This design was run with modified .lib files in place of the original ASAP7 PDK's. Gate delays, capacitances and power were changed (see the excerpt below), so these are not the results of the original ASAP7. The PDK's .lef, .gds and wire RC files are unchanged.

===== config.mk =====
export PLATFORM = asap7
export DESIGN_NAME = jet_sprite_renderer_flat
export DESIGN_NICKNAME = d
export VERILOG_FILES = /design/src/rtl/jet_sprite_renderer_if.sv /design/src/rtl/jet_sprite_renderer.sv /design/src/flat_wrapper.sv
export SDC_FILE = /design/constraint.sdc
export NUM_CORES = 1
export LEC_CHECK = 0
export ABC_AREA = 1
export BC_NLDM_LIB_FILES = /design/modified/asap7sc7p5t_AO_RVT_FF_nldm_211120.lib /design/modified/asap7sc7p5t_INVBUF_RVT_FF_nldm_220122.lib /design/modified/asap7sc7p5t_OA_RVT_FF_nldm_211120.lib /design/modified/asap7sc7p5t_SIMPLE_RVT_FF_nldm_211120.lib /design/modified/asap7sc7p5t_SEQ_RVT_FF_nldm_220123.lib
export BUFFER_PORTS_ARGS = -buffer_cell BUFx4_ASAP7_75t_R
export CELL_PAD_IN_SITES_DETAIL_PLACEMENT = 1
export CELL_PAD_IN_SITES_GLOBAL_PLACEMENT = 1
export CORE_AREA = 1 1 16.9 17.1
export CORNER = BC
export CTS_CLUSTER_SIZE = 10
export DETAILED_ROUTE_END_ITERATION = 16
export DIE_AREA = 0 0 17.9 18.1
export PLACE_DENSITY = 0.95
export SLEW_MARGIN = 5
export SYNTH_ARGS = -nofsm -noshare
export SYNTH_HDL_FRONTEND = slang
export SYNTH_SLANG_ARGS = --single-unit

===== constraint.sdc =====
# times in ps, capacitances in fF
create_clock -name vga_clk -period 1120 [get_ports vga_clk]
set_clock_uncertainty 5 [all_clocks]
set_input_delay 56 -clock vga_clk [delete_from_list [all_inputs] [get_ports vga_clk]]
set_output_delay 56 -clock vga_clk [all_outputs]
set_load 2 [all_outputs]

===== src/rtl/jet_sprite_renderer_if.sv =====
// Sprite ROM and palette bus between jet_sprite_renderer (master) and the
// sprite ROMs / colour mapper (slave).
interface jet_sprite_renderer_if #(
   parameter int NUM_SPR = 2,
   parameter int ADDR_W  = 13
);
   logic [NUM_SPR*ADDR_W-1:0] rom_addr;
   logic [NUM_SPR*4-1:0]      rom_q;
   logic [3:0]                pal_index;
   logic [3:0]                pal_red;
   logic [3:0]                pal_green;
   logic [3:0]                pal_blue;

   modport master (
      output rom_addr, pal_index,
      input  rom_q, pal_red, pal_green, pal_blue
   );

   modport slave (
      input  rom_addr, pal_index,
      output rom_q, pal_red, pal_green, pal_blue
   );
endinterface


===== src/rtl/jet_sprite_renderer.sv =====
// Multi-sprite pixel pipeline: hit test/addressing, transparency + priority, palette output.
// Optional horizontal mirroring is enabled by defining JET_SPRITE_FLIP_EN.
module jet_sprite_renderer #(
   parameter int         SPR_W      = 80,
   parameter int         SPR_H      = 80,
   parameter int         NUM_SPR    = 2,
   parameter int         SCALE_SH   = 0,
   parameter logic [3:0] TRANSP_IDX = 4'h0,
   parameter logic [3:0] BG_R       = 4'h0,
   parameter logic [3:0] BG_G       = 4'h0,
   parameter logic [3:0] BG_B       = 4'h0,
   parameter int         ADDR_W     = $clog2(SPR_W*SPR_H)
) (
   input  logic                      vga_clk,
   input  logic                      reset_n,
   input  logic [9:0]                DrawX,
   input  logic [9:0]                DrawY,
   input  logic                      blank,
   input  logic [NUM_SPR*10-1:0]     pos_x,
   input  logic [NUM_SPR*10-1:0]     pos_y,
   input  logic [NUM_SPR-1:0]        spr_en,
   input  logic [NUM_SPR-1:0]        spr_flip,
   jet_sprite_renderer_if.master     mem,
   output logic [3:0]                red,
   output logic [3:0]                green,
   output logic [3:0]                blue
);

   logic [1:0] r_rst_sync;
   logic       w_rst_n;

   // Reset asserts asynchronously but leaves the pipeline on a clock edge.
   always_ff @(posedge vga_clk or negedge reset_n) begin
      if (!reset_n) r_rst_sync <= '0;
      else          r_rst_sync <= {r_rst_sync[0], 1'b1};
   end
   assign w_rst_n = r_rst_sync[1];

   logic                  w_frame_start;
   logic [NUM_SPR*10-1:0] r_act_x, r_act_y, w_cur_x, w_cur_y;
   logic [NUM_SPR-1:0]    r_act_en, w_cur_en;

   assign w_frame_start = (DrawX == '0) && (DrawY == '0);

   always_ff @(posedge vga_clk or negedge w_rst_n) begin
      if (!w_rst_n) begin
         r_act_x  <= '0;
         r_act_y  <= '0;
         r_act_en <= '0;
      end else if (w_frame_start) begin
         r_act_x  <= pos_x;
         r_act_y  <= pos_y;
         r_act_en <= spr_en;
      end
   end

   // The (0,0) pixel sees the values being captured on that same edge.
   assign w_cur_x  = w_frame_start ? pos_x  : r_act_x;
   assign w_cur_y  = w_frame_start ? pos_y  : r_act_y;
   assign w_cur_en = w_frame_start ? spr_en : r_act_en;

`ifdef JET_SPRITE_FLIP_EN
   logic [NUM_SPR-1:0] r_act_flip, w_cur_flip;

   always_ff @(posedge vga_clk or negedge w_rst_n) begin
      if (!w_rst_n)           r_act_flip <= '0;
      else if (w_frame_start) r_act_flip <= spr_flip;
   end
   assign w_cur_flip = w_frame_start ? spr_flip : r_act_flip;
`else
   logic w_unused_flip;
   assign w_unused_flip = ^spr_flip;
`endif

   logic [NUM_SPR-1:0]        w_hit;
   logic [NUM_SPR*ADDR_W-1:0] w_addr;
   logic [10:0]               w_px, w_py;

   assign w_px = {1'b0, DrawX};
   assign w_py = {1'b0, DrawY};

   genvar g;
   for (g = 0; g < NUM_SPR; g++) begin : g_spr
      logic [10:0] w_x, w_y, w_dx, w_dy, w_u, w_v;

      assign w_x  = {1'b0, w_cur_x[10*g +: 10]};
      assign w_y  = {1'b0, w_cur_y[10*g +: 10]};
      assign w_dx = w_px - w_x;
      assign w_dy = w_py - w_y;
      assign w_v  = w_dy >> SCALE_SH;
`ifdef JET_SPRITE_FLIP_EN
      assign w_u  = w_cur_flip[g] ? (11'(SPR_W - 1) - (w_dx >> SCALE_SH)) : (w_dx >> SCALE_SH);
`else
      assign w_u  = w_dx >> SCALE_SH;
`endif

      // Visible-area bound clips sprites hanging past 639/479.
      assign w_hit[g] = w_cur_en[g]
                        && (w_px >= w_x) && (w_px < w_x + 11'(SPR_W << SCALE_SH))
                        && (w_py >= w_y) && (w_py < w_y + 11'(SPR_H << SCALE_SH))
                        && (DrawX < 10'd640) && (DrawY < 10'd480);

      assign w_addr[ADDR_W*g +: ADDR_W] =
         w_hit[g] ? ADDR_W'(32'(w_v) * 32'(SPR_W) + 32'(w_u)) : '0;
   end

   logic [NUM_SPR*ADDR_W-1:0] r_rom_addr;
   logic [NUM_SPR-1:0]        r_hit1;
   logic                      r_blank1;

   always_ff @(posedge vga_clk or negedge w_rst_n) begin
      if (!w_rst_n) begin
         r_rom_addr <= '0;
         r_hit1     <= '0;
         r_blank1   <= 1'b0;
      end else begin
         r_rom_addr <= w_addr;
         r_hit1     <= w_hit;
         r_blank1   <= blank;
      end
   end
   assign mem.rom_addr = r_rom_addr;

   logic [3:0] w_sel_idx;
   logic       w_sel_bg;

   always_comb begin
      w_sel_idx = TRANSP_IDX;
      w_sel_bg  = 1'b1;
      for (int unsigned i = 0; i < NUM_SPR; i++) begin
         if (w_sel_bg && r_hit1[i] && (mem.rom_q[4*i +: 4] != TRANSP_IDX)) begin
            w_sel_idx = mem.rom_q[4*i +: 4];
            w_sel_bg  = 1'b0;
         end
      end
   end

   logic [3:0] r_pal_index;
   logic       r_bg2, r_blank2;

   always_ff @(posedge vga_clk or negedge w_rst_n) begin
      if (!w_rst_n) begin
         r_pal_index <= TRANSP_IDX;
         r_bg2       <= 1'b0;
         r_blank2    <= 1'b0;
      end else begin
         r_pal_index <= w_sel_idx;
         r_bg2       <= w_sel_bg;
         r_blank2    <= r_blank1;
      end
   end
   assign mem.pal_index = r_pal_index;

   always_ff @(posedge vga_clk or negedge w_rst_n) begin
      if (!w_rst_n) begin
         red   <= '0;
         green <= '0;
         blue  <= '0;
      end else if (!r_blank2) begin
         red   <= '0;
         green <= '0;
         blue  <= '0;
      end else if (r_bg2) begin
         red   <= BG_R;
         green <= BG_G;
         blue  <= BG_B;
      end else begin
         red   <= mem.pal_red;
         green <= mem.pal_green;
         blue  <= mem.pal_blue;
      end
   end

endmodule


===== src/flat_wrapper.sv =====
// flat-port wrapper written by rule: the top's interface ports become plain ports
module jet_sprite_renderer_flat 
#(
   parameter int         SPR_W      = 80,
   parameter int         SPR_H      = 80,
   parameter int         NUM_SPR    = 2,
   parameter int         SCALE_SH   = 0,
   parameter logic [3:0] TRANSP_IDX = 4'h0,
   parameter logic [3:0] BG_R       = 4'h0,
   parameter logic [3:0] BG_G       = 4'h0,
   parameter logic [3:0] BG_B       = 4'h0,
   parameter int         ADDR_W     = $clog2(SPR_W*SPR_H)
)
  (vga_clk, reset_n, DrawX, DrawY, blank, pos_x, pos_y, spr_en, spr_flip, red, green, blue, mem_rom_addr, mem_pal_index, mem_rom_q, mem_pal_red, mem_pal_green, mem_pal_blue);
  jet_sprite_renderer_if #(.NUM_SPR(NUM_SPR), .ADDR_W(ADDR_W)) mem_i ();
  input  logic vga_clk;
  input  logic reset_n;
  input  logic [9:0] DrawX;
  input  logic [9:0] DrawY;
  input  logic blank;
  input  logic [NUM_SPR*10-1:0] pos_x;
  input  logic [NUM_SPR*10-1:0] pos_y;
  input  logic [NUM_SPR-1:0] spr_en;
  input  logic [NUM_SPR-1:0] spr_flip;
  output logic [3:0] red;
  output logic [3:0] green;
  output logic [3:0] blue;
  output wire logic [$bits(mem_i.rom_addr)-1:0] mem_rom_addr;
  output wire logic [$bits(mem_i.pal_index)-1:0] mem_pal_index;
  input wire logic [$bits(mem_i.rom_q)-1:0] mem_rom_q;
  input wire logic [$bits(mem_i.pal_red)-1:0] mem_pal_red;
  input wire logic [$bits(mem_i.pal_green)-1:0] mem_pal_green;
  input wire logic [$bits(mem_i.pal_blue)-1:0] mem_pal_blue;
  assign mem_rom_addr = mem_i.rom_addr;
  assign mem_pal_index = mem_i.pal_index;
  assign mem_i.rom_q = mem_rom_q;
  assign mem_i.pal_red = mem_pal_red;
  assign mem_i.pal_green = mem_pal_green;
  assign mem_i.pal_blue = mem_pal_blue;
  jet_sprite_renderer #(.SPR_W(SPR_W), .SPR_H(SPR_H), .NUM_SPR(NUM_SPR), .SCALE_SH(SCALE_SH), .TRANSP_IDX(TRANSP_IDX), .BG_R(BG_R), .BG_G(BG_G), .BG_B(BG_B), .ADDR_W(ADDR_W)) u_core (.vga_clk(vga_clk), .reset_n(reset_n), .DrawX(DrawX), .DrawY(DrawY), .blank(blank), .pos_x(pos_x), .pos_y(pos_y), .spr_en(spr_en), .spr_flip(spr_flip), .mem(mem_i), .red(red), .green(green), .blue(blue));
endmodule

===== asap7_excerpts/config.mk =====
# Some lines of asap7/config.mk
# A value set with ?= is a default, which the design's own settings replace.
export DONT_USE_CELLS          = *x1p*_ASAP7* *xp*_ASAP7*
export DONT_USE_CELLS          += SDF* ICG*
export IO_PLACER_H             ?= M4
export IO_PLACER_V             ?= M5
export PLACE_DENSITY ?= 0.60
export MIN_ROUTING_LAYER       ?= M2
export MIN_CLK_ROUTING_LAYER   ?= M4
export MAX_ROUTING_LAYER       ?= M7

===== asap7_excerpts/tech.lef =====
# Some lines of asap7/lef/asap7_tech_1x_201209.lef
LAYER M1
  TYPE ROUTING ;
  DIRECTION VERTICAL ;
  PITCH 0.036 ;
  WIDTH 0.018 ;
END M1
LAYER M2
  TYPE ROUTING ;
  DIRECTION HORIZONTAL ;
  WIDTH 0.018 ;
  PITCH 0.045 0.036 ;
END M2
LAYER M3
  TYPE ROUTING ;
  DIRECTION VERTICAL ;
  PITCH 0.036 ;
  WIDTH 0.018 ;
END M3
LAYER M4
  TYPE ROUTING ;
  DIRECTION HORIZONTAL ;
  PITCH 0.048 ;
  WIDTH 0.024 ;
END M4
LAYER M5
  TYPE ROUTING ;
  DIRECTION VERTICAL ;
  PITCH 0.048 ;
  WIDTH 0.024 ;
END M5
LAYER M6
  TYPE ROUTING ;
  DIRECTION HORIZONTAL ;
  PITCH 0.064 ;
  WIDTH 0.032 ;
END M6
LAYER M7
  TYPE ROUTING ;
  DIRECTION VERTICAL ;
  PITCH 0.064 ;
  WIDTH 0.032 ;
  TYPE ROUTING ;
  DIRECTION VERTICAL ;
END M7
# Some lines of asap7/lef/asap7sc7p5t_28_R_1x_220121a.lef
SITE asap7sc7p5t
  CLASS CORE ;
  SIZE 0.054 BY 0.270 ;
END asap7sc7p5t

===== asap7_excerpts/setRC.tcl =====
# Some lines of asap7/setRC.tcl
# Resistance in kohm and capacitance in fF, per um of wire. Final timing uses extracted values instead.
set_layer_rc -layer M2 -resistance 4.62311E-02 -capacitance 1.84542E-01
set_layer_rc -layer M3 -resistance 3.63251E-02 -capacitance 1.53955E-01
set_layer_rc -layer M4 -resistance 2.03083E-02 -capacitance 1.89434E-01
set_layer_rc -layer M5 -resistance 1.93005E-02 -capacitance 1.71593E-01
set_layer_rc -layer M6 -resistance 1.18619E-02 -capacitance 1.76146E-01
set_layer_rc -layer M7 -resistance 1.25311E-02 -capacitance 1.47030E-01
set_wire_rc -signal -resistance 3.23151E-02 -capacitance 1.73323E-01
set_wire_rc -clock -resistance 5.13971E-02 -capacitance 1.44549E-01

===== asap7_excerpts/modified/cells.lib =====
/* modified .lib (not the original values) */
/* Excerpt of the modified library that the flow read. Cells: for some kinds of gate, the type with
   the most instances after synthesis of the first run. Some cells of the worst setup path after
   layout of the first run are included. Delay tables are given for some arcs of that path, cut to
   the rows and columns near its slews and loads. Where several tables fit an arc's edges, the
   slowest sets its delay; tables that set no delay on this path are left out. Further tables are
   examples, with their first few index points only. All files have the units and conditions of the
   first. Other cells, attributes and tables are omitted. */
/* /design/modified/asap7sc7p5t_AO_RVT_FF_nldm_211120.lib (modified) */
library (asap7sc7p5t_AO_RVT_FF_nldm_211120) {
  delay_model : table_lookup;
  capacitive_load_unit (1,ff);
  leakage_power_unit : "1pW";
  time_unit : "1ps";
  voltage_unit : "1V";
  nom_voltage : 0.77;
  lu_table_template (delay_template_7x7_x1) {
    variable_1 : input_net_transition;
    variable_2 : total_output_net_capacitance;
  }
  power_lut_template (power_template_7x7_x1) {
    variable_1 : input_transition_time;
    variable_2 : total_output_net_capacitance;
  }
  cell (AOI21x1_ASAP7_75t_R) {
    area : 0.11664;
    leakage_power () {
      value : 98.567;
    }
    pin (Y) {
      direction : output;
      function : "(!A1 * !B) + (!A2 * !B)";
      max_capacitance : 23.04;
      timing () {
        related_pin : "A1";
        timing_sense : negative_unate;
        timing_type : combinational;
        cell_rise (delay_template_7x7_x1) {
          index_1 ("10, 20, 40");
          index_2 ("1.44, 2.88, 5.76");
          values ( \
            "7.04823, 9.72685, 14.9295", \
            "8.32251, 11.2902, 16.5512", \
            "10.2189, 13.7122, 19.6625" \
          );
        }
      }
      internal_power () {
        related_pin : "B";
        when : "(!A1 * !A2)";
        rise_power (power_template_7x7_x1) {
          index_1 ("5, 10");
          index_2 ("0.36, 0.72");
          values ( \
            "0.237104, 0.240595", \
            "0.233114, 0.235051" \
          );
        }
      }
    }
    pin (A1) {
      direction : input;
      capacitance : 0.905047;
      rise_capacitance : 0.892994;
      fall_capacitance : 0.905047;
    }
    pin (A2) {
      direction : input;
      capacitance : 0.795532;
      rise_capacitance : 0.794853;
      fall_capacitance : 0.795532;
    }
    pin (B) {
      direction : input;
      capacitance : 0.906383;
      rise_capacitance : 0.906383;
      fall_capacitance : 0.904565;
    }
  }
}
/* /design/modified/asap7sc7p5t_INVBUF_RVT_FF_nldm_220122.lib (modified) */
library (asap7sc7p5t_INVBUF_RVT_FF_nldm_211120) {
  lu_table_template (delay_template_7x7_x1) {
    variable_1 : input_net_transition;
    variable_2 : total_output_net_capacitance;
  }
  cell (BUFx2_ASAP7_75t_R) {
    area : 0.0729;
    leakage_power () {
      value : 86.9786;
    }
    pin (Y) {
      direction : output;
      function : "A";
      max_capacitance : 92.16;
    }
    pin (A) {
      direction : input;
      capacitance : 0.611665;
      rise_capacitance : 0.611665;
      fall_capacitance : 0.611308;
    }
  }
  cell (BUFx4_ASAP7_75t_R) {
    area : 0.10206;
    pin (Y) {
      direction : output;
      function : "A";
      max_capacitance : 184.32;
      timing () {
        related_pin : "A";
        timing_sense : positive_unate;
        timing_type : combinational;
        cell_fall (delay_template_7x7_x1) {
          index_1 ("5, 10");
          index_2 ("5.76, 11.52");
          values ( \
            "21.0822, 25.2557", \
            "22.6037, 26.7923" \
          );
        }
      }
    }
    pin (A) {
      direction : input;
      capacitance : 0.616884;
      rise_capacitance : 0.616884;
      fall_capacitance : 0.616378;
    }
  }
  cell (INVx1_ASAP7_75t_R) {
    area : 0.04374;
    leakage_power () {
      value : 41.0964;
    }
    pin (Y) {
      direction : output;
      function : "!A";
      max_capacitance : 46.08;
      timing () {
        related_pin : "A";
        timing_sense : negative_unate;
        timing_type : combinational;
        cell_fall (delay_template_7x7_x1) {
          index_1 ("5, 10, 20, 40, 80");
          index_2 ("0.72, 1.44, 2.88");
          values ( \
            "5.35066, 7.27182, 11.0915", \
            "6.73789, 9.04785, 12.9615", \
            "8.4832, 11.5826, 16.3691", \
            "10.6602, 14.839, 21.3115", \
            "13.231, 18.8385, 27.3839" \
          );
        }
      }
    }
    pin (A) {
      direction : input;
      capacitance : 0.485438;
      rise_capacitance : 0.485411;
      fall_capacitance : 0.485438;
    }
  }
}
/* /design/modified/asap7sc7p5t_OA_RVT_FF_nldm_211120.lib (modified) */
library (asap7sc7p5t_OA_RVT_FF_nldm_211120) {
  lu_table_template (delay_template_7x7_x1) {
    variable_1 : input_net_transition;
    variable_2 : total_output_net_capacitance;
  }
  cell (OAI21x1_ASAP7_75t_R) {
    area : 0.11664;
    leakage_power () {
      value : 83.3329;
    }
    pin (Y) {
      direction : output;
      function : "(!A1 * !A2) + (!B)";
      max_capacitance : 46.08;
      timing () {
        related_pin : "A2";
        timing_sense : negative_unate;
        timing_type : combinational;
        cell_fall (delay_template_7x7_x1) {
          index_1 ("10, 20, 40");
          index_2 ("0.72, 1.44");
          values ( \
            "7.39188, 9.05402", \
            "8.78384, 10.6619", \
            "10.6768, 12.9968" \
          );
        }
      }
    }
    pin (A1) {
      direction : input;
      capacitance : 0.954192;
      rise_capacitance : 0.954192;
      fall_capacitance : 0.943188;
    }
    pin (A2) {
      direction : input;
      capacitance : 0.830768;
      rise_capacitance : 0.82976;
      fall_capacitance : 0.830768;
    }
    pin (B) {
      direction : input;
      capacitance : 1.06175;
      rise_capacitance : 1.06127;
      fall_capacitance : 1.06175;
    }
  }
}
/* /design/modified/asap7sc7p5t_SIMPLE_RVT_FF_nldm_211120.lib (modified) */
library (asap7sc7p5t_SIMPLE_RVT_FF_nldm_250407) {
  lu_table_template (delay_template_7x7) {
    variable_1 : input_net_transition;
    variable_2 : total_output_net_capacitance;
  }
  power_lut_template (power_template_7x7) {
    variable_1 : input_transition_time;
    variable_2 : total_output_net_capacitance;
  }
  cell (AND2x2_ASAP7_75t_R) {
    area : 0.08748;
    cell_leakage_power : 127.945;
    leakage_power () {
      value : 127.945;
    }
    pin (Y) {
      direction : output;
      function : "(A * B)";
      max_capacitance : 92.16;
      timing () {
        related_pin : "A";
        timing_sense : positive_unate;
        timing_type : combinational;
        cell_fall (delay_template_7x7) {
          index_1 ("80, 160, 320");
          index_2 ("1.44, 2.88");
          values ( \
            "42.6274, 45.9727", \
            "56.7271, 60.4497", \
            "77.8292, 82.06" \
          );
        }
      }
    }
    pin (A) {
      direction : input;
      capacitance : 0.469387;
      rise_capacitance : 0.469387;
      fall_capacitance : 0.460016;
    }
    pin (B) {
      direction : input;
      capacitance : 0.478919;
      rise_capacitance : 0.478195;
      fall_capacitance : 0.478919;
    }
  }
  cell (FAx1_ASAP7_75t_R) {
    area : 0.20412;
    cell_leakage_power : 178.879;
    leakage_power () {
      value : 178.879;
    }
    pin (CON) {
      direction : output;
      function : "(!A * !B) + (!A * !CI) + (!B * !CI)";
      max_capacitance : 46.08;
    }
    pin (SN) {
      direction : output;
      function : "(A * B * !CI) + (A * !B * CI) + (!A * B * CI) + (!A * !B * !CI)";
      max_capacitance : 46.08;
      timing () {
        related_pin : "B";
        timing_sense : positive_unate;
        timing_type : combinational;
        when : "(!A * CI)";
        cell_fall (delay_template_7x7) {
          index_1 ("10, 20");
          index_2 ("2.88, 5.76, 11.52");
          values ( \
            "52.88, 87.0819, 155.048", \
            "55.7887, 90.0443, 158.143" \
          );
        }
      }
    }
    pin (A) {
      direction : input;
      capacitance : 1.81852;
      rise_capacitance : 1.81852;
      fall_capacitance : 1.81685;
    }
    pin (B) {
      direction : input;
      capacitance : 1.99536;
      rise_capacitance : 1.99245;
      fall_capacitance : 1.99536;
    }
    pin (CI) {
      direction : input;
      capacitance : 1.46965;
      rise_capacitance : 1.46765;
      fall_capacitance : 1.46965;
    }
  }
  cell (NAND2x1_ASAP7_75t_R) {
    area : 0.08748;
    cell_leakage_power : 101.502;
    leakage_power () {
      value : 101.502;
    }
    pin (Y) {
      direction : output;
      function : "(!A) + (!B)";
      max_capacitance : 46.08;
      timing () {
        related_pin : "B";
        timing_sense : negative_unate;
        timing_type : combinational;
        cell_fall (delay_template_7x7) {
          index_1 ("5, 10");
          index_2 ("1.44, 2.88, 5.76");
          values ( \
            "5.75039, 8.32311, 13.3989", \
            "7.00076, 9.62777, 14.716" \
          );
        }
      }
    }
    pin (A) {
      direction : input;
      capacitance : 0.906343;
      rise_capacitance : 0.906343;
      fall_capacitance : 0.87806;
    }
    pin (B) {
      direction : input;
      capacitance : 0.907662;
      rise_capacitance : 0.90631;
      fall_capacitance : 0.907662;
    }
  }
  cell (NOR2x1_ASAP7_75t_R) {
    area : 0.08748;
    cell_leakage_power : 68.8093;
    leakage_power () {
      value : 68.8093;
    }
    pin (Y) {
      direction : output;
      function : "(!A * !B)";
      max_capacitance : 46.08;
      internal_power () {
        related_pin : "B";
        rise_power (power_template_7x7) {
          index_1 ("5, 10, 20");
          index_2 ("0.72, 1.44");
          values ( \
            "0.413772, 0.423334", \
            "0.40314, 0.41107", \
            "0.401261, 0.405285" \
          );
        }
      }
    }
    pin (A) {
      direction : input;
      capacitance : 1.06765;
      rise_capacitance : 1.0317;
      fall_capacitance : 1.06765;
    }
    pin (B) {
      direction : input;
      capacitance : 1.08211;
      rise_capacitance : 1.08211;
      fall_capacitance : 1.08019;
    }
  }
  cell (NOR3x2_ASAP7_75t_R) {
    area : 0.2916;
    pin (Y) {
      direction : output;
      function : "(!A * !B * !C)";
      max_capacitance : 92.16;
      timing () {
        related_pin : "A";
        timing_sense : negative_unate;
        timing_type : combinational;
        cell_rise (delay_template_7x7) {
          index_1 ("20, 40, 80");
          index_2 ("11.52, 23.04, 46.08");
          values ( \
            "18.0174, 29.0933, 51.1045", \
            "22.2359, 33.4685, 55.487", \
            "28.196, 41.863, 64.348" \
          );
        }
      }
    }
    pin (A) {
      direction : input;
      capacitance : 2.84246;
      rise_capacitance : 2.84246;
      fall_capacitance : 2.83215;
    }
    pin (B) {
      direction : input;
      capacitance : 2.77873;
      rise_capacitance : 2.68156;
      fall_capacitance : 2.77873;
    }
    pin (C) {
      direction : input;
      capacitance : 2.57924;
      rise_capacitance : 2.47442;
      fall_capacitance : 2.57924;
    }
  }
  cell (OR4x1_ASAP7_75t_R) {
    area : 0.10206;
    cell_leakage_power : 108.581;
    leakage_power () {
      value : 108.581;
    }
    pin (Y) {
      direction : output;
      function : "(A) + (B) + (C) + (D)";
      max_capacitance : 46.08;
      timing () {
        related_pin : "A";
        timing_sense : positive_unate;
        timing_type : combinational;
        cell_rise (delay_template_7x7) {
          index_1 ("5, 10, 20");
          index_2 ("0.72, 1.44, 2.88");
          values ( \
            "9.96841, 12.0266, 15.8866", \
            "11.3927, 13.4534, 17.3247", \
            "13.3561, 15.4579, 19.3621" \
          );
        }
      }
    }
    pin (A) {
      direction : input;
      capacitance : 0.47299;
      rise_capacitance : 0.47299;
      fall_capacitance : 0.471874;
    }
    pin (B) {
      direction : input;
      capacitance : 0.441824;
      rise_capacitance : 0.433544;
      fall_capacitance : 0.441824;
    }
    pin (C) {
      direction : input;
      capacitance : 0.44088;
      rise_capacitance : 0.43176;
      fall_capacitance : 0.44088;
    }
    pin (D) {
      direction : input;
      capacitance : 0.453919;
      rise_capacitance : 0.444002;
      fall_capacitance : 0.453919;
    }
  }
  cell (TIEHIx1_ASAP7_75t_R) {
    area : 0.04374;
    cell_leakage_power : 1.38375;
    leakage_power () {
      value : 1.38375;
    }
    pin (H) {
      direction : output;
      function : "1";
    }
  }
  cell (XOR2x2_ASAP7_75t_R) {
    area : 0.16038;
    cell_leakage_power : 140.371;
    leakage_power () {
      value : 140.371;
    }
    pin (Y) {
      direction : output;
      function : "(A * !B) + (!A * B)";
      max_capacitance : 92.16;
      timing () {
        related_pin : "B";
        timing_sense : non_unate;
        timing_type : combinational;
        cell_rise (delay_template_7x7) {
          index_1 ("40, 80");
          index_2 ("1.44, 2.88");
          values ( \
            "28.5196, 30.7917", \
            "34.1363, 36.4115" \
          );
        }
      }
    }
    pin (A) {
      direction : input;
      capacitance : 1.07549;
      rise_capacitance : 0.992217;
      fall_capacitance : 1.07549;
    }
    pin (B) {
      direction : input;
      capacitance : 1.16828;
      rise_capacitance : 1.16828;
      fall_capacitance : 1.16122;
    }
  }
}
/* /design/modified/asap7sc7p5t_SEQ_RVT_FF_nldm_220123.lib (modified) */
library (asap7sc7p5t_SEQ_RVT_FF_nldm_220123) {
  lu_table_template (delay_template_7x7) {
    variable_1 : input_net_transition;
    variable_2 : total_output_net_capacitance;
  }
  power_lut_template (passive_power_template_7x1) {
    variable_1 : input_transition_time;
  }
  cell (DFFASRHQNx1_ASAP7_75t_R) {
    area : 0.37908;
    leakage_power () {
      value : 268.846;
    }
    pin (QN) {
      direction : output;
      function : "IQN";
      max_capacitance : 46.08;
      timing () {
        related_pin : "CLK";
        timing_sense : non_unate;
        timing_type : rising_edge;
        cell_rise (delay_template_7x7) {
          index_1 ("5, 10");
          index_2 ("0.72, 1.44");
          values ( \
            "26.2302, 28.7378", \
            "27.3059, 29.8207" \
          );
        }
      }
    }
    pin (CLK) {
      direction : input;
      capacitance : 0.472963;
      rise_capacitance : 0.472963;
      fall_capacitance : 0.472781;
      internal_power () {
        when : "(!D * !RESETN * !SETN * !QN)";
        rise_power (passive_power_template_7x1) {
          index_1 ("5, 10, 20");
          values ( \
            "0.431505, 0.425261, 0.419214" \
          );
        }
      }
    }
    pin (D) {
      direction : input;
      capacitance : 0.586023;
      rise_capacitance : 0.586023;
      fall_capacitance : 0.58328;
    }
    pin (RESETN) {
      direction : input;
      capacitance : 0.754734;
      rise_capacitance : 0.754734;
      fall_capacitance : 0.752285;
    }
    pin (SETN) {
      direction : input;
      capacitance : 1.09459;
      rise_capacitance : 1.09238;
      fall_capacitance : 1.09459;
    }
    ff (IQN,IQNN) {
      clear : "!SETN";
      clocked_on : "CLK";
      next_state : "!D";
      preset : "!RESETN";
    }
  }
}

The following results are with the modified .lib, not the original.
The excerpt's cells in the synthesized netlist of the first run
{"lib_cell": "INVx1", "count": 202, "total_area_um2": 8.835}
{"lib_cell": "NOR2x1", "count": 147, "total_area_um2": 12.860}
{"lib_cell": "AOI21x1", "count": 114, "total_area_um2": 13.297}
{"lib_cell": "DFFASRHQNx1", "count": 91, "total_area_um2": 34.496}
{"lib_cell": "NAND2x1", "count": 69, "total_area_um2": 6.036}
{"lib_cell": "OAI21x1", "count": 40, "total_area_um2": 4.666}
{"lib_cell": "XOR2x2", "count": 38, "total_area_um2": 6.094}
{"lib_cell": "AND2x2", "count": 23, "total_area_um2": 2.012}
{"lib_cell": "FAx1", "count": 20, "total_area_um2": 4.082}
{"lib_cell": "BUFx2", "count": 15, "total_area_um2": 1.094}
{"lib_cell": "OR4x1", "count": 3, "total_area_um2": 0.306}
{"lib_cell": "NOR3x2", "count": 1, "total_area_um2": 0.292}
{"lib_cell": "TIEHIx1", "count": 1, "total_area_um2": 0.044}
{"lib_cell": "other types (29)", "count": 243, "total_area_um2": 30.108}
{"lib_cell": "all cells", "count": 1007, "total_area_um2": 124.222}

Worst setup path after layout of the first run, arc by arc
With extracted wires. A load is pins plus wire; the timer also models wire resistance, so a delay can differ from the table's value at that load.
{"block": "layout_path_start", "path_type": "input port to flip-flop", "input_arrival_ps": 56.0}
{"lib_cell": "BUFx4", "pins": "A -> Y", "edge_in_out": "fall -> fall", "wire_delay_in_ps": 0.1, "in_slew_ps": 0.2, "fanout": 4, "load_fF": 7.77, "cell_delay_ps": 20.4}
{"lib_cell": "NOR2x1", "pins": "B -> Y", "edge_in_out": "fall -> rise", "wire_delay_in_ps": 1.8, "in_slew_ps": 17.2, "fanout": 1, "load_fF": 1.01, "cell_delay_ps": 7.0}
{"lib_cell": "NAND2x1", "pins": "B -> Y", "edge_in_out": "rise -> fall", "wire_delay_in_ps": 0.1, "in_slew_ps": 8.9, "fanout": 2, "load_fF": 4.58, "cell_delay_ps": 12.2}
{"lib_cell": "NOR3x2", "pins": "A -> Y", "edge_in_out": "fall -> rise", "wire_delay_in_ps": 0.3, "in_slew_ps": 20.9, "fanout": 37, "load_fF": 38.10, "cell_delay_ps": 36.9}
{"lib_cell": "NAND2x2", "pins": "B -> Y", "edge_in_out": "rise -> fall", "wire_delay_in_ps": 14.6, "in_slew_ps": 104.5, "fanout": 23, "load_fF": 21.54, "cell_delay_ps": 38.2}
{"lib_cell": "AND2x2", "pins": "A -> Y", "edge_in_out": "fall -> fall", "wire_delay_in_ps": 11.1, "in_slew_ps": 80.2, "fanout": 1, "load_fF": 0.59, "cell_delay_ps": 40.7}
{"lib_cell": "AO21x1", "pins": "B -> Y", "edge_in_out": "fall -> fall", "wire_delay_in_ps": 0.0, "in_slew_ps": 10.3, "fanout": 3, "load_fF": 4.28, "cell_delay_ps": 17.3}
{"lib_cell": "FAx1", "pins": "B -> SN", "edge_in_out": "fall -> fall", "wire_delay_in_ps": 1.1, "in_slew_ps": 19.3, "fanout": 5, "load_fF": 6.09, "cell_delay_ps": 91.5}
{"lib_cell": "INVx1", "pins": "A -> Y", "edge_in_out": "fall -> rise", "wire_delay_in_ps": 0.9, "in_slew_ps": 118.8, "fanout": 3, "load_fF": 4.94, "cell_delay_ps": 49.9}
{"lib_cell": "OAI21x1", "pins": "B -> Y", "edge_in_out": "rise -> fall", "wire_delay_in_ps": 0.9, "in_slew_ps": 66.4, "fanout": 1, "load_fF": 1.02, "cell_delay_ps": 16.2}
{"lib_cell": "AOI21x1", "pins": "A1 -> Y", "edge_in_out": "fall -> rise", "wire_delay_in_ps": 0.1, "in_slew_ps": 19.8, "fanout": 2, "load_fF": 2.00, "cell_delay_ps": 9.4}
{"lib_cell": "INVx1", "pins": "A -> Y", "edge_in_out": "rise -> fall", "wire_delay_in_ps": 0.2, "in_slew_ps": 13.0, "fanout": 1, "load_fF": 1.53, "cell_delay_ps": 10.0}
{"lib_cell": "FAx1", "pins": "CI -> CON", "edge_in_out": "fall -> rise", "wire_delay_in_ps": 0.1, "in_slew_ps": 12.4, "fanout": 1, "load_fF": 0.54, "cell_delay_ps": 14.2}
{"lib_cell": "INVx1", "pins": "A -> Y", "edge_in_out": "rise -> fall", "wire_delay_in_ps": 0.0, "in_slew_ps": 23.0, "fanout": 1, "load_fF": 1.72, "cell_delay_ps": 13.0}
{"lib_cell": "FAx1", "pins": "CI -> CON", "edge_in_out": "fall -> rise", "wire_delay_in_ps": 0.1, "in_slew_ps": 16.2, "fanout": 1, "load_fF": 1.56, "cell_delay_ps": 20.7}
{"lib_cell": "FAx1", "pins": "CI -> SN", "edge_in_out": "rise -> fall", "wire_delay_in_ps": 0.1, "in_slew_ps": 32.7, "fanout": 2, "load_fF": 2.47, "cell_delay_ps": 54.6}
{"lib_cell": "XOR2x2", "pins": "B -> Y", "edge_in_out": "fall -> rise", "wire_delay_in_ps": 0.1, "in_slew_ps": 51.2, "fanout": 3, "load_fF": 2.77, "cell_delay_ps": 32.1}
{"lib_cell": "INVx1", "pins": "A -> Y", "edge_in_out": "rise -> fall", "wire_delay_in_ps": 0.1, "in_slew_ps": 11.8, "fanout": 1, "load_fF": 0.91, "cell_delay_ps": 7.7}
{"lib_cell": "AOI211x1", "pins": "B -> Y", "edge_in_out": "fall -> rise", "wire_delay_in_ps": 0.1, "in_slew_ps": 8.8, "fanout": 3, "load_fF": 4.01, "cell_delay_ps": 15.8}
{"lib_cell": "OAI21x1", "pins": "A2 -> Y", "edge_in_out": "rise -> fall", "wire_delay_in_ps": 0.4, "in_slew_ps": 29.8, "fanout": 1, "load_fF": 0.90, "cell_delay_ps": 10.2}
{"lib_cell": "AOI21x1", "pins": "A2 -> Y", "edge_in_out": "fall -> rise", "wire_delay_in_ps": 0.1, "in_slew_ps": 13.9, "fanout": 1, "load_fF": 0.64, "cell_delay_ps": 6.5}
{"block": "layout_capture", "arrival_ps": 613.0, "required_ps": 1155.3, "path_slack_ps": 542.3}

The following results are with the modified .lib, not the original.
==> results of run 1 <==
layer usage:
metal	part of all wire, %	wire length [um]	global-route usage, %
M2	36	947	22.4
M3	54	1450	23.5
M4	8.7	231	2.20
M5	1.5	41	1.71
M6	0	0	0
M7	0	0	0
registers in the layout (all words and copies together), names as in the netlist, 2 cells and up:
name and count:
u_core.mem.rom_addr 26, u_core.red 4, u_core.r_act_y 20, u_core.mem.pal_index 4
u_core.r_act_x 20, u_core.r_rst_sync 2, u_core.r_hit1 2, u_core.r_act_en 2
u_core.green 4, u_core.blue 4
cell families (layout without fill, tap and decap cells):
family          after synthesis  in the layout  share of synthesized area, %
flops                        91             91                          27.8
buf+inv                     253            363                          11.1
xor+xnor                     47             47                          6.07
compound gates              266            266                          25.2
fa+ha+maj                    24             24                          3.71
other cells                   1             92                        0.0352
simple gates                325            325                          26.1
stage by stage:
step | power (mW) | setup WS, ps
3_3_place_gp | 0.216 | 512
3_5_place_dp | 0.219 | 504
6_report | 0.291 | 542
5_1_grt | 0.301 | 522
2_1_floorplan | 0.199 | 614
4_1_cts | 0.292 | 554
Yosys cell counts, types with 13 or more instances:
library cell,number
OAI21x1,40
AOI21x1,114
OA21x2,15
NAND2x2,14
NOR3x1,13
AO21x1,54
AOI211x1,22
BUFx2,15
FAx1,20
INVx1,202
AND3x1,19
NAND2x1,69
NOR2x1,147
DFFASRHQNx1,91
NAND3x1,13
AND2x2,23
XOR2x2,38
cell usage in the layout (no fill, tap or decap), types with 23 or more instances in the layout:
| cell | n |
|---|---|
| AND2x2 | 23 |
| AO21x1 | 54 |
| AOI21x1 | 114 |
| BUFx4 | 135 |
| DFFASRHQNx1 | 91 |
| INVx1 | 201 |
| NAND2x1 | 69 |
| NOR2x1 | 147 |
| OAI21x1 | 40 |
| TIEHIx1 | 92 |
| XOR2x2 | 38 |
worst paths after layout:
| path | endpoint | depth (start not counted) | startpoint | slack [ps] |
|---|---|---|---|---|
| hold reg to reg | u_core.r_blank2 | 1 | u_core.r_blank1 | 18 |
| setup / recovery | u_core.mem.rom_addr[25] | 21 | DrawY[1] | 542 |
| min in group asynchronous | u_core.r_rst_sync[0] | 2 | reset_n | 9 |
| setup reg to reg | u_core.mem.rom_addr[25] | 16 | u_core.r_act_y[11] | 686 |
| max in group asynchronous | u_core.r_act_y[11] | 2 | u_core.r_rst_sync[1] | 962 |
| hold / removal | u_core.r_blank1 | 1 | blank | 4 |
critical path: stages:
cell	delay, ps
BUFx4	20
NOR2x1	7
NAND2x1	12
NOR3x2	37
NAND2x2	38
AND2x2	41
AO21x1	17
FAx1	92
INVx1	50
OAI21x1	16
AOI21x1	9
INVx1	10
FAx1	14
INVx1	13
FAx1	21
FAx1	55
XOR2x2	32
INVx1	8
AOI211x1	16
OAI21x1	10
AOI21x1	6
area by class of cell:
| type | instances | area [um2] |
|---|---|---|
| Clock inverter | 7 | 2.33 |
| Fill cell | 1894 | 108 |
| Tie cell | 92 | 4.02 |
| Clock buffer | 9 | 0.919 |
| Tap cell | 118 | 3.44 |
| Timing Repair Buffer | 128 | 13.0 |
| Multi-Input combinational cell | 662 | 75.9 |
| Inverter | 219 | 9.97 |
| Sequential cell | 91 | 34.5 |
repair_timing:
item | CTS | global route
endpoints found under the hold margin | 2 | 0
hold buffers | 1 | 0
setup buffers | 0 | 0
where the power goes:
part           switching, mW  internal (mW)  total [mW]
combinational         0.0679         0.0408       0.109
sequential         0.0000816          0.107       0.107
clock                 0.0510         0.0244      0.0754
==> metrics.md, run 1 <==
| Metric | Value |
|---|---|
| PwrDens | `between 2000 and 2500 nW/um2` |
| Wirelength per Cell | `2.01 um` |
| Synth Flop Type | `DFFASRHQNx1` |
| Worst slew margin | `about 54%` |
| Clock Path Buffers | `2` |
| Mean Syn Cell Area | `0.123 um2` |
| First-pass GRT wire length | `4.32 mm` |
| Antenna diodes | `0` |
| Crit path kind | `input port to flip-flop` |
| Vias | `around 8800` |
| RSZ-0062 raised after global routing | `no` |
| Num rows | `59` |
| Slew @ Worst Pin | `147 ps` |
| DP Area | `141 um2` |
| CTS tree | `built` |
| Post-layout instance area | `between 100 and 150 um2` |
| Syn-to-layout area delta | `16.0%` |
| Final Critical Period | `578 ps` |
| Die height | `18.1 um` |
| Setup tns final | `0 ps` |
| Number of synthesized register bits | `91` |
| Hold_ws | `4.07 ps` |
| Clock Latency Late Sink | `52 ps` |
| Critical path peak fanout | `37` |
| Root Buffer | `BUFx4` |
| Fin crit share | `51.6%` |
| Mapped Area | `124 um2` |
| Dominant cells by area after synthesis | `DFFASRHQNx1, AOI21x1, NOR2x1, INVx1, XOR2x2` |
| Peak VDD IR | `0.798 mV` |
| Area leader, netlist | `DFFASRHQNx1` |
| Layout Cells excl Fill | `approximately 1300` |
| Mapped Cells | `a little over 1000` |
| Fmax | `approximately 1700 MHz` |
| Core Area | `252 um2` |
| Share of post-route cells with drive strength above 1 | `24.6%` |
| GRT Util Overall | `10.3%` |
| Post-DRT Antenna Nets | `0` |
| Max H-tree Level | `3` |
| First-pass detailed-route iteration total | `4` |
| Max Cap Violations | `0` |
| Via density | `about 6.6` |
| Starting Density | `49.3%` |
| WP data arrival | `roughly 610 ps` |
| Worst min path class | `input port to flip-flop` |
| Gpl congestion | `0.557` |
| Die X | `17.9 um` |
| DRT iter0 DRCs | `158` |
| CP endpoint kind | `flip-flop` |
| Post-Route WL | `2.67 mm` |
| # setup viols final | `0` |
| Status | `completed` |
| Final core occ | `57.2%` |
| Sink Count | `91` |
| I/O Buffers | `approximately 130` |
| DRC errors left | `0` |
| Yosys warnings | `1` |
| Max Slew Vio Count | `0` |
| Ports | `about 130` |
| Leakage | `99.6 nW` |
| Vias in the first global route | `8726` |
| CTS Buf Count | `9` |
| Fin. Hold Viols | `0` |
| Count of different cell masters after synthesis | `42` |
| Grt ovf | `0` |
| Sequential fraction of the synthesis area | `27.8%` |
| Clk slew on worst S/H paths | `26 ps` |
| Ys async rst share | `between 90% and 100%` |
| CP required | `roughly 1200 ps` |
| Top cell type's share of synthesized area | `27.8%` |
| Die ar. | `around 320 um2` |
| Post-CTS resize count | `0` |
| Post-DP HPWL | `2.20 mm` |
| Largest net degree at the start of global routing | `63` |
| Placed cell count | `1309` |
| Final nets | `1310` |
| CP startpoint kind | `input port` |
Power figures use the tool's default switching activity.
==> run 2: changes to the inputs <==
CORE_AREA = 1 1 18.3 18.5   (was 1 1 16.9 17.1)
DIE_AREA = 0 0 19.3 19.5   (was 0 0 17.9 18.1)
PLACE_DENSITY = 0.88   (was 0.95)
clock period = 480 ps   (was 1120 ps; I/O delays follow)
The following results are with the modified .lib, not the original.
==> metrics.md, run 2 (same netlist as run 1, synthesis figures left out) <==
| Metric | Value |
|---|---|
| Status | `completed` |
| Core Area | `298 um2` |
| Hold path startpoint | `pos_x[19]` |
| Max Slew Vio Count | `0` |
| Vias | `9272` |
| Reg2Reg Setup Slack | `83 ps` |
| Setup tns final | `0 ps` |
| Hold endpoint | `u_core.r_act_x[19]` |
| CTS tree | `built` |
| CP startpoint kind | `input port` |
| Die height | `19.5 um` |
| Clock Latency Late Sink | `51 ps` |
| I/O Buffers | `between 100 and 150` |
| Starting Density | `41.7%` |
| Max reg flops | `26` |
| Ports | `129` |
| Worst min path class | `input port to flip-flop` |
| Max H-tree Level | `3` |
| Die X | `roughly 19 um` |
| Wirelength per Cell | `2.04 um` |
| Post-Route WL | `2.94 mm` |
| Post-DP HPWL | `2.24 mm` |
| GRT Util Overall | `under 10%` |
| Post-CTS Setup Repair Bufs | `0` |
| Slowest stage delay, CP | `40 ps` |
| Peak VDD IR | `~1.5 mV` |
| Fin. Hold Viols | `0` |
| DRC errors left | `0` |
| First-pass GRT wire length | `4.68 mm` |
| Max Cap Violations | `0` |
| Slew @ Worst Pin | `247 ps` |
| DR WL M4 | `252 um` |
| Via density | `~6.4` |
| Final nets | `1416` |
| Commonest non-fill, non-tap cell in the layout | `INVx1` |
| Leakage | `105 nW` |
| Crit path kind | `input port to flip-flop` |
| Top delay family on crit path | `adder cells` |
| Commonest cells after routing, fill and taps aside | `INVx1, NOR2x1, BUFx4` |
| CP required | `514 ps` |
| Share of post-route cells with drive strength above 1 | `between 30 and 40%` |
| Sink Count | `91` |
| DRT iter0 DRCs | `about 140` |
| Slowest CP cell | `FAx1` |
| Num rows | `64` |
| Fmax | `roughly 2400 MHz` |
| Syn-to-layout area delta | `22.0%` |
| Final Critical Period | `424 ps` |
| Post-CTS resize count | `0` |
| Worst reg2reg path depth | `19` |
| Post-Place Worst Slack | `around 8.6 ps` |
| Setup ws final | `between 50 and 60 ps` |
| Gpl congestion | `roughly 0.55` |
| Critical path peak fanout | `15` |
| Largest net degree at the start of global routing | `62` |
| Grt ovf | `0` |
| FF-to-FF End | `u_core.mem.rom_addr[25]` |
| CTS Buf Count | `9` |
| M3 WL | `1.57 mm` |
| Fin crit share | `88.2%` |
| Clk slew on worst S/H paths | `23 ps` |
| Clock Path Buffers | `2` |
| PwrDens | `4550 nW/um2` |
| Hold depth | `4` |
| Die ar. | `376 um2` |
| Most frequent CP cell | `FAx1` |
| Root Buffer | `BUFx4` |
| # setup viols final | `0` |
| Post-CTS Hold Fix Bufs | `91` |
| CP bufs+invs | `5` |
| CP endpoint kind | `flip-flop` |
| RSZ-0062 raised after global routing | `no` |
| Worst slew margin | `between 20 and 25%` |
| Vias in the first global route | `9314` |
| Post-DRT Antenna Nets | `0` |
| M2 Wirelength | `1.06 mm` |
| First-pass detailed-route iteration total | `4` |
| WP data arrival | `457 ps` |
| Antenna diodes | `0` |
| Reg-to-reg startpoint | `u_core.r_act_y[11]` |
run 2: final cells by class:
cell class	instances	area [um2]
tie cells	92	4.02
well taps	128	3.73
multi-input cells	662	75.9
inverters	219	9.97
repair buffers	234	21.0
flip-flops and latches	91	34.5
clock buffers	9	0.919
clock inverters	7	1.52
fillers	2152	146
run 2: how the worst max path moves through the flow:
stage	start	endpoint	slack, ps	cells after the start
3_3_place_gp	DrawX[9]	u_core.mem.rom_addr[25]	14	25
3_5_place_dp	DrawX[9]	u_core.mem.rom_addr[25]	9	25
2_1_floorplan	DrawY[6]	u_core.mem.rom_addr[25]	6	23
5_1_grt	DrawX[9]	u_core.mem.rom_addr[25]	40	24
6_report	DrawX[9]	u_core.mem.rom_addr[25]	56	25
4_1_cts	DrawX[9]	u_core.mem.rom_addr[25]	59	25
run 2: worst register-to-register path, delay by kind of cell (launching register included):
kind                       cells  stage delay [ps]
and+or+nand+nor                1               19
adders and majority gates      7              163
AOI/OAI and AO/OA              4               37
buffers and inverters          3               37
DFF                            1               29
xor gates and xnor gates       4               98
run 2: per-layer routing:
layer	part of all wire (%)	track usage, %
M7	0	0
M6	0	0
M5	1.8	1.85
M4	8.6	1.98
M3	53	22.0
M2	36	21.2
run 2: power breakdown:
| group | switching, mW | total, mW | internal, mW |
|---|---|---|---|
| Clock | 0.115 | 0.169 | 0.0537 |
| Sequential | 0.000189 | 0.249 | 0.249 |
| Combinational | 0.163 | 0.272 | 0.109 |
| Total | 0.279 | 0.690 | 0.411 |
run 2: metrics by stage:
stage | hold slack (ps) | instance area, um2 | utilization [%] | instances | power (mW)
detailed placement | 18.6 | 142 | 47.9 | 1334 | 0.514
global route | 0.737 | 152 | 50.9 | 1442 | 0.718
finish | 3.14 | 152 | 50.9 | 1442 | 0.690
global placement | 18.1 | 142 | 47.9 | 1334 | 0.510
CTS | 0.910 | 152 | 50.9 | 1441 | 0.692
floorplan | 7.00 | 128 | - | 1098 | 0.465
